## src/rtl/nios_fprint_processorm_0_cpu0_dct_packer_pkg.sv

```systemverilog
// Shared sizes, types and FSM encoding for the OCI DCT trace packer.
// Latency: n/a (declarations only).
// Backpressure: n/a.
package nios_fprint_dct_pkg;

    localparam int SYMBOL_W = 2;                  // bits per trace symbol
    localparam int SLOTS    = 15;                 // symbols per packed word
    localparam int COUNT_W  = 4;                  // must be able to hold SLOTS
    localparam int BUF_W    = SYMBOL_W * SLOTS;   // 30-bit packed word

    typedef logic [SYMBOL_W-1:0] dct_sym_t;
    typedef logic [BUF_W-1:0]    dct_buf_t;
    typedef logic [COUNT_W-1:0]  dct_cnt_t;

    // IDLE: empty accumulator; ACCUM: 1..14 symbols; STALL: waiting on the slot
    typedef enum logic [1:0] {
        IDLE  = 2'd0,
        ACCUM = 2'd1,
        STALL = 2'd2
    } dct_state_t;

endpackage

```

## src/rtl/nios_fprint_processorm_0_cpu0_dct_packer_if.sv

```systemverilog
// Symbol-in / word-out handshake bundle for the DCT packer.
// Latency: n/a (wiring only).
// Backpressure: sym_ready toward the trace logic, word_ready from the trace FIFO.
interface nios_fprint_processorm_0_cpu0_dct_packer_if;
    import nios_fprint_dct_pkg::*;

    logic     sym_valid;
    dct_sym_t sym_data;
    logic     sym_ready;
    logic     flush;
    logic     word_valid;
    dct_buf_t word_data;
    dct_cnt_t word_count;
    logic     word_ready;

    // Trace logic / trace FIFO side: offers symbols, consumes words
    modport master (
        output sym_valid, sym_data, flush, word_ready,
        input  sym_ready, word_valid, word_data, word_count
    );

    // Packer side: accepts symbols, produces words
    modport slave (
        input  sym_valid, sym_data, flush, word_ready,
        output sym_ready, word_valid, word_data, word_count
    );

endinterface

```

## src/rtl/nios_fprint_processorm_0_cpu0_dct_packer_out_slot.sv

```systemverilog
// Single-entry valid/ready holding register for sealed DCT words.
// Latency: load at edge N is visible at N+1.
// Backpressure: holds the word while ready is low; load with drain refills in one edge.
module nios_fprint_dct_out_slot
    import nios_fprint_dct_pkg::*;
(
    input  logic     i_clk,
    input  logic     i_reset,
    input  logic     i_load,
    input  dct_buf_t i_data,
    input  dct_cnt_t i_count,
    input  logic     i_ready,
    output logic     o_valid,
    output dct_buf_t o_data,
    output dct_cnt_t o_count
);

    logic     r_valid;
    dct_buf_t r_data;
    dct_cnt_t r_count;

    // Load wins over drain so a same-edge refill keeps valid high with new data
    always_ff @(posedge i_clk) begin
        if (i_reset) begin
            r_valid <= 1'b0;
            r_data  <= '0;
            r_count <= '0;
        end else if (i_load) begin
            r_valid <= 1'b1;
            r_data  <= i_data;
            r_count <= i_count;
        end else if (r_valid && i_ready) begin
            r_valid <= 1'b0;
        end
    end

    assign o_valid = r_valid;
    assign o_data  = r_data;
    assign o_count = r_count;

endmodule

```

## src/rtl/nios_fprint_processorm_0_cpu0_dct_packer.sv

```systemverilog
// Packs 2-bit trace symbols into 30-bit words (first symbol highest) and seals full/flushed words.
// Latency: accept at N updates dct_buffer/count at N+1; a seal at N shows word_valid at N+1.
// Backpressure: sym_ready drops only in STALL (word waiting for a busy output slot).
module nios_fprint_processorm_0_cpu0_dct_packer
    import nios_fprint_dct_pkg::*;
(
    input  logic     i_clk,
    input  logic     i_reset,
    nios_fprint_processorm_0_cpu0_dct_packer_if.slave dct,
    output dct_buf_t o_dct_buffer,
    output dct_cnt_t o_dct_count,
    output logic     o_idle
);

    dct_state_t r_state;
    dct_buf_t   r_buf;
    dct_cnt_t   r_cnt;
    logic       r_flush_pending;

    logic       w_sym_ready;
    logic       w_accept;
    dct_buf_t   w_post_buf;
    dct_cnt_t   w_post_cnt;
    logic       w_flush_req;
    logic       w_seal;
    logic       w_slot_free;
    logic       w_load;
    logic       w_word_valid;
    dct_buf_t   w_word_data;
    dct_cnt_t   w_word_count;

    // Ready depends only on reset and registered state, never on sym_valid
    assign w_sym_ready = !i_reset && (r_state != STALL);
    assign w_accept    = dct.sym_valid && w_sym_ready;

    // Accumulator contents as they would be after this cycle's accept
    always_comb begin
        w_post_buf = r_buf;
        w_post_cnt = r_cnt;
        if (w_accept) begin
            w_post_buf = {r_buf[BUF_W-SYMBOL_W-1:0], dct.sym_data};
            w_post_cnt = r_cnt + COUNT_W'(1);
        end
    end

    // A word is ready to seal when full, or when a flush covers a non-empty buffer
    assign w_flush_req = dct.flush || r_flush_pending;
    assign w_seal      = (w_post_cnt == COUNT_W'(SLOTS)) ||
                         (w_flush_req && (w_post_cnt != '0));
    assign w_slot_free = !w_word_valid || dct.word_ready;
    assign w_load      = w_seal && w_slot_free;

    // Accumulator, fill count, pending flush and FSM; a blocked seal parks in STALL
    always_ff @(posedge i_clk) begin
        if (i_reset) begin
            r_state         <= IDLE;
            r_buf           <= '0;
            r_cnt           <= '0;
            r_flush_pending <= 1'b0;
        end else if (w_load) begin
            r_state         <= IDLE;
            r_buf           <= '0;
            r_cnt           <= '0;
            r_flush_pending <= 1'b0;
        end else begin
            r_buf           <= w_post_buf;
            r_cnt           <= w_post_cnt;
            // Only a flush that had something to seal is remembered
            r_flush_pending <= w_seal && w_flush_req;
            if (w_seal) begin
                r_state <= STALL;
            end else if (w_post_cnt == '0) begin
                r_state <= IDLE;
            end else begin
                r_state <= ACCUM;
            end
        end
    end

    nios_fprint_dct_out_slot u_out_slot (
        .i_clk   (i_clk),
        .i_reset (i_reset),
        .i_load  (w_load),
        .i_data  (w_post_buf),
        .i_count (w_post_cnt),
        .i_ready (dct.word_ready),
        .o_valid (w_word_valid),
        .o_data  (w_word_data),
        .o_count (w_word_count)
    );

    assign dct.sym_ready  = w_sym_ready;
    assign dct.word_valid = w_word_valid;
    assign dct.word_data  = w_word_data;
    assign dct.word_count = w_word_count;

    assign o_dct_buffer = r_buf;
    assign o_dct_count  = r_cnt;
    assign o_idle       = (r_cnt == '0) && !w_word_valid && !r_flush_pending;

endmodule

```

## src/flat_wrapper.sv

```systemverilog
// flat-port wrapper written by rule: the top's interface ports become plain ports
module nios_fprint_processorm_0_cpu0_dct_packer_flat import nios_fprint_dct_pkg::*;
  (i_clk, i_reset, o_dct_buffer, o_dct_count, o_idle, dct_sym_valid, dct_sym_data, dct_flush, dct_word_ready, dct_sym_ready, dct_word_valid, dct_word_data, dct_word_count);
  nios_fprint_processorm_0_cpu0_dct_packer_if dct_i ();
  input  logic i_clk;
  input  logic i_reset;
  output dct_buf_t o_dct_buffer;
  output dct_cnt_t o_dct_count;
  output logic o_idle;
  input wire logic [$bits(dct_i.sym_valid)-1:0] dct_sym_valid;
  input wire logic [$bits(dct_i.sym_data)-1:0] dct_sym_data;
  input wire logic [$bits(dct_i.flush)-1:0] dct_flush;
  input wire logic [$bits(dct_i.word_ready)-1:0] dct_word_ready;
  output wire logic [$bits(dct_i.sym_ready)-1:0] dct_sym_ready;
  output wire logic [$bits(dct_i.word_valid)-1:0] dct_word_valid;
  output wire logic [$bits(dct_i.word_data)-1:0] dct_word_data;
  output wire logic [$bits(dct_i.word_count)-1:0] dct_word_count;
  assign dct_i.sym_valid = dct_sym_valid;
  assign dct_i.sym_data = dct_sym_data;
  assign dct_i.flush = dct_flush;
  assign dct_i.word_ready = dct_word_ready;
  assign dct_sym_ready = dct_i.sym_ready;
  assign dct_word_valid = dct_i.word_valid;
  assign dct_word_data = dct_i.word_data;
  assign dct_word_count = dct_i.word_count;
  nios_fprint_processorm_0_cpu0_dct_packer u_core (.i_clk(i_clk), .i_reset(i_reset), .dct(dct_i), .o_dct_buffer(o_dct_buffer), .o_dct_count(o_dct_count), .o_idle(o_idle));
endmodule
```

## config.mk

```make
export PLATFORM = asap7
export DESIGN_NAME = nios_fprint_processorm_0_cpu0_dct_packer_flat
export DESIGN_NICKNAME = d
export VERILOG_FILES = /design/src/rtl/nios_fprint_processorm_0_cpu0_dct_packer_pkg.sv /design/src/rtl/nios_fprint_processorm_0_cpu0_dct_packer_if.sv /design/src/rtl/nios_fprint_processorm_0_cpu0_dct_packer_out_slot.sv /design/src/rtl/nios_fprint_processorm_0_cpu0_dct_packer.sv /design/src/flat_wrapper.sv
export SDC_FILE = /design/constraint.sdc
export NUM_CORES = 1
export LEC_CHECK = 0
export BUFFER_PORTS_ARGS = -buffer_cell BUFx2_ASAP7_75t_R
export CORE_ASPECT_RATIO = 1.4
export CORE_MARGIN = 0.5
export CORE_UTILIZATION = 35
export CORNER = TC
export CTS_BUF_LIST = BUFx8_ASAP7_75t_R
export DETAILED_ROUTE_END_ITERATION = 10
export PLACE_DENSITY = 0.67
export SLEW_MARGIN = 20
export SYNTH_ARGS = -nofsm -noshare
export SYNTH_HDL_FRONTEND = slang
export SYNTH_SLANG_ARGS = --single-unit
```

## constraint.sdc

```tcl
# times in ps, capacitances in fF
create_clock -name i_clk -period 320 [get_ports i_clk]
set_input_delay 64 -clock i_clk [delete_from_list [all_inputs] [get_ports i_clk]]
set_output_delay 64 -clock i_clk [all_outputs]
set_load 0.5 [all_outputs]
```

==> flow_summary.yaml, run 1 <==
status:
  run_status: "finished, final reports clean"
drt:
  drtIter0Drc: 62
  ant_nets: 0
  drc: 0
  vias_per_cell: 6.44
  routedWlPerCell_um: 1.88
  wirelength_um: 1120
  vias: 3839
  dr.pass1.iters: 2
clocking:
  cts_hold_buf: 0
  cts_made_buffers: 9
  cts.repair.resized: 0
  ctsHtreeMaxLevel: 3
  clk_pin_slew_ps: 15
  cts_buffer_depth: 2
  cts_setup_buffers: 0
  tritoncts: "built"
  clock-sinks: 72
  clock-root-buffer: "BUFx8"
  clk_latency_ps: 54
timing:
  finClkSkew_ps: 3.27
  worst_slack_ps: 19.7
  drv_slew: 0
  rsz0062_at_grt: "false"
  fin_crit_ps: 300
  fmax_mhz: 3330
  fin_crit_sh_pct: 93.8
  tightest_slew_ps: 180
  final_hold_viol_count: 0
  tns_ps: 0
  slew_headroom_pct: 43.6
  setup_viol: 0
layout:
  fillCellCount: 820
  nNetsFinal: 487
  layout_common_cells: "BUFx2 (77), INVx1 (76), DFFHQNx1 (72)"
  final_common_cell: "BUFx2"
  num_antenna_cells: 0
  area_growth_pct: 16.7
  drive_gt1_share_pct: 39.7
placed_design:
  globalplace.congestion: 0.520
  portBuffers: 77
  place_ws_ps: 22.9
  dp_hpwl_um: 802
power_and_ir_drop:
  max-vdd-ir-drop_uv: 3290
  p_per_area_nw_per_um2: 9210
  leakage_nw: 55.3
  power.total_mw: 0.618
synth:
  ys_seq_area_share_pct: 36.5
  ys_ff_latch: 72
  syn_area_um2: 57.5
  syn_area_per_cell_um2: 0.141
  syn_nets: 416
  syn-instance-count: 409
  yosysWarnings: 1
  synth.distinct_cells: 29
die:
  start_util_pct: 35.4
  core_um2: 162
  die_area_um2: 191
  fp.dieW_um: 11.8
  num_rows: 56
  die_h_um: 16.2
  ios: 78
critical_path:
  crit_buf_inv: 1
  cp_top_family: "simple AND/OR/NAND/NOR gates"
  slowest_stage: "DFFHQNx1"
  critPathRequiredTime_ps: 358
  critical_path.max_stage_delay_ps: 76
  cp_cell_sequence: "AND3x1, AOI21x1, OR3x1, AO31x2, BUFx3, AOI211x1"
  startpoint_type: "flop"
  end_kind: "flop"
  worstSetupPathType: "flop to flop"
  arrival_ps: 338
  crit_fanout: 17
global_route:
  grt_overflow: 0
  grt_pass1_vias: 3859
  grt_pass1_wl_um: 1840
  grt_max_degree: 61
  grt_usage_pct: 7.39
min_path:
  holdCritPathClass: "input pin to flop"
flow_run:
  maxCapViolations: 0
[per-stage QoR]
stage / util [%] / cells / area [um2] / hold WS [ps]
after global routing: 41.3 / 596 / 67.1 / 45.3
after CTS: 41.3 / 596 / 67.1 / 46.0
after floorplan: - / 409 / 57.5 / 61.8
final: 41.3 / 596 / 67.1 / 47.0
after global placement: 40.1 / 581 / 65.1 / 64.4
after detailed placement: 40.1 / 581 / 65.1 / 63.5
[registers in the layout, summed over array words and instances, names as in the netlist]
signal / cells
u_core.o_dct_count: 4
u_core.r_flush_pending: 1
u_core.u_out_slot.o_valid: 1
u_core.r_state: 2
u_core.u_out_slot.o_count: 4
u_core.o_dct_buffer: 30
u_core.u_out_slot.o_data: 30
[Yosys cell counts]
library cell / count / share of area, %
OA211x2: 5 / 1.0
NOR2x1: 30 / 4.6
AO211x2: 1 / 0.41
AO21x1: 31 / 4.7
OR4x1: 2 / 0.35
AND4x1: 1 / 0.18
BUFx2: 23 / 2.9
NOR3x1: 3 / 0.84
DFFHQNx1: 72 / 36
AND2x2: 35 / 5.3
AND5x1: 3 / 0.61
AOI211x1: 56 / 17
INVx3: 1 / 0.13
OA21x2: 7 / 1.2
NAND2x1: 2 / 0.30
OA31x2: 32 / 12
OR3x1: 3 / 0.46
AO31x2: 1 / 0.41
OAI21x1: 3 / 0.61
BUFx4f: 1 / 0.20
AOI21x1: 1 / 0.20
BUFx3: 2 / 0.30
OR5x1: 3 / 0.61
INVx1: 76 / 5.8
OR2x2: 3 / 0.46
BUFx6f: 5 / 1.3
BUFx12f: 1 / 0.46
AOI22x1: 1 / 0.25
AND3x1: 5 / 0.76
[kinds of logic (layout without fill, tap and decap cells)]
| group | Yosys count | in the layout | synth area share (%) |
|---|---|---|---|
| AOI/OAI and AO/OA | 138 | 138 | 38.0 |
| buffers and inverters | 109 | 184 | 11.0 |
| DFF | 72 | 72 | 36.5 |
| and+or+nand+nor | 90 | 90 | 14.4 |
[cell type report]
cell class,count,area [um2],share of cell area [%]
Multi-Input combinational cell,228,30.2,45.0
Clock inverter,6,0.437,0.651
Timing Repair Buffer,92,7.28,10.8
Inverter,77,3.40,5.06
Clock buffer,9,1.57,2.35
Sequential cell,72,21.0,31.3
Tap cell,112,3.27,4.86
[path summary, 6_finish.rpt]
kind | from | endpoint | slack, ps | depth (start not counted)
worst max register to register | u_core.o_dct_count[1] | u_core.o_dct_buffer[26] | 20 | 6
worst max-delay path | u_core.o_dct_count[1] | u_core.o_dct_buffer[26] | 20 | 6
worst min-delay path | dct_flush | u_core.r_flush_pending | 47 | 2
worst min register to register | u_core.o_dct_buffer[1] | u_core.o_dct_buffer[3] | 61 | 1
[routing by layer]
| metal | global-route usage [%] | up-vias | wire length, um |
|---|---|---|---|
| M1 | - | 1531 | - |
| M2 | 15.6 | 2080 | 428 |
| M3 | 15.7 | 173 | 581 |
| M4 | 1.85 | 55 | 68 |
| M5 | 2.56 | 0 | 42 |
| M6 | 0 | 0 | 0 |
| M7 | 0 | - | 0 |
[power breakdown]
group	switching (mW)	total (mW)	internal (mW)
Clock	0.102	0.204	0.102
Combinational	0.0640	0.112	0.0478
Sequential	0.0142	0.303	0.288
No activity file was read; power rests on OpenSTA's default activity.
==> run 2, diff against run 1 <==
==> constraint.sdc (replaced) <==
# times in ps, capacitances in fF
create_clock -name i_clk -period 320 [get_ports i_clk]
set_input_delay 32 -clock i_clk [delete_from_list [all_inputs] [get_ports i_clk]]
set_output_delay 32 -clock i_clk [all_outputs]
set_load 0.5 [all_outputs]
==> flow_summary.yaml, run 2 (synthesis gave the netlist of run 1 again) <==
layout:
  drive_gt1_share_pct: 39.9
  final_common_cell: "BUFx2"
  nNetsFinal: 488
  layout_common_cells: "BUFx2 (77), INVx1 (76), DFFHQNx1 (72)"
  num_antenna_cells: 0
  area_growth_pct: 17.0
timing:
  slew_headroom_pct: 28.1
  fin_crit_ps: 310
  drv_slew: 0
  fmax_mhz: 3230
  rsz0062_at_grt: "false"
  final_hold_viol_count: 0
  fin_crit_sh_pct: 96.8
  worst_slack_ps: 10.4
  tightest_slew_ps: 230
  finClkSkew_ps: 3.00
  tns_ps: 0
  setup_viol: 0
critical_path:
  end_kind: "flop"
  crit_fanout: 63
  worstSetupPathType: "flop to flop"
  arrival_ps: 358
  reg2reg_depth: 6
  critPathRequiredTime_ps: 368
  startpoint_type: "flop"
clocking:
  clock-sinks: 72
  cts_buffer_depth: 2
  ctsHtreeMaxLevel: 3
  tritoncts: "built"
  clk_latency_ps: 53
  cts.repair.resized: 0
  cts_setup_buffers: 0
  cts_hold_buf: 0
  clk_pin_slew_ps: 16
  clock-root-buffer: "BUFx8"
  cts_made_buffers: 9
power_and_ir_drop:
  seq_power_share_pct: 48.2
  max-vdd-ir-drop_uv: 2680
  switching_share_pct: 28.6
  combPwrFrac_pct: 17.9
  p_clk_share_pct: 33.9
  p_int_mw: 0.448
  p_per_area_nw_per_um2: 9330
  leakage_nw: 55.6
  p_sw_mw: 0.179
die:
  core_um2: 162
  fp.dieW_um: 11.8
  ios: 78
  die_area_um2: 191
  die_h_um: 16.2
  start_util_pct: 35.4
  num_rows: 56
min_path:
  holdCritPathClass: "input pin to flop"
  holdPathStages: 2
drt:
  ant_nets: 0
  dr_wl_m3_um: 594
  wl_m2_um: 423
  routed-wl-m4_um: 63
  topRoutingLayerUsed: "M5"
  vias_per_cell: 6.26
  wirelength_um: 1120
  drtIter0Drc: 57
  routedWlPerCell_um: 1.87
  vias: 3744
  drc: 0
  dr.pass1.iters: 2
global_route:
  grt_pass1_vias: 3835
  grt_usage_pct: 7.32
  grt_pass1_wl_um: 1800
  grt_max_degree: 64
  grt_overflow: 0
status:
  run_status: "finished, final reports clean"
placed_design:
  place_ws_ps: 14.5
  dp_hpwl_um: 809
  globalplace.congestion: 0.522
  portBuffers: 77
flow_run:
  maxCapViolations: 0
run 2: changes by cell type in the layout (fill, tap and decap cells not counted):
cell / delta
INVx2: +1
BUFx3: +2
INVx4: -3
INVx3: +1
BUFx6f: -1
INVx5: +1
BUFx8: +1
run 2: worst max-delay path, cell delays in order (launching register included):
cell and delay (ps):
DFFHQNx1 57, INVx1 15, OA211x2 40, BUFx10 40
AND2x2 43, OR5x1 46, OA211x2 36
run 2: power groups by stage:
| stage | Sequential (mW) | Clock, mW | Combinational (mW) |
|---|---|---|---|
| 2_1_floorplan | 0.309 | 0 | 0.0905 |
| 3_3_place_gp | 0.312 | 0 | 0.111 |
| 3_5_place_dp | 0.312 | 0 | 0.112 |
| 4_1_cts | 0.303 | 0.215 | 0.113 |
| 5_1_grt | 0.304 | 0.223 | 0.118 |
| 6_report | 0.303 | 0.213 | 0.112 |
run 2: worst paths after layout:
kind	to	from	slack, ps
worst max-delay path	u_core.u_out_slot.o_data[0]	u_core.r_state[0]	10
worst max register to register	u_core.u_out_slot.o_data[0]	u_core.r_state[0]	10
worst min register to register	u_core.o_dct_buffer[2]	u_core.o_dct_buffer[0]	64
worst min-delay path	u_core.r_flush_pending	dct_flush	14
run 2: cell type report:
cell class,instances,area [um2]
clock inverter,6,0.408
clock buffer,10,1.75
multi-input combinational,228,30.2
timing repair buffer,93,7.30
inverter,77,3.40
tap,112,3.27
fill,778,95.2
sequential,72,21.0
run 2: per-stage QoR:
step,area (um2),std cells,total power [mW],hold slack (ps),util [%]
after global routing,67.3,598,0.645,12.1,41.4
after floorplan,57.5,409,0.399,51.1,-
after CTS,67.3,598,0.631,12.2,41.4
after global placement,65.2,582,0.423,63.8,40.1
after detailed placement,65.2,582,0.424,64.3,40.1
final,67.3,598,0.628,14.3,41.4
run 2: metal layers:
metal	vias to the layer above	GRT usage (%)
M2	1999	15.3
M5	0	2.43
M4	51	1.87
M6	0	0
M3	160	15.8
M7	-	0
M1	1534	-
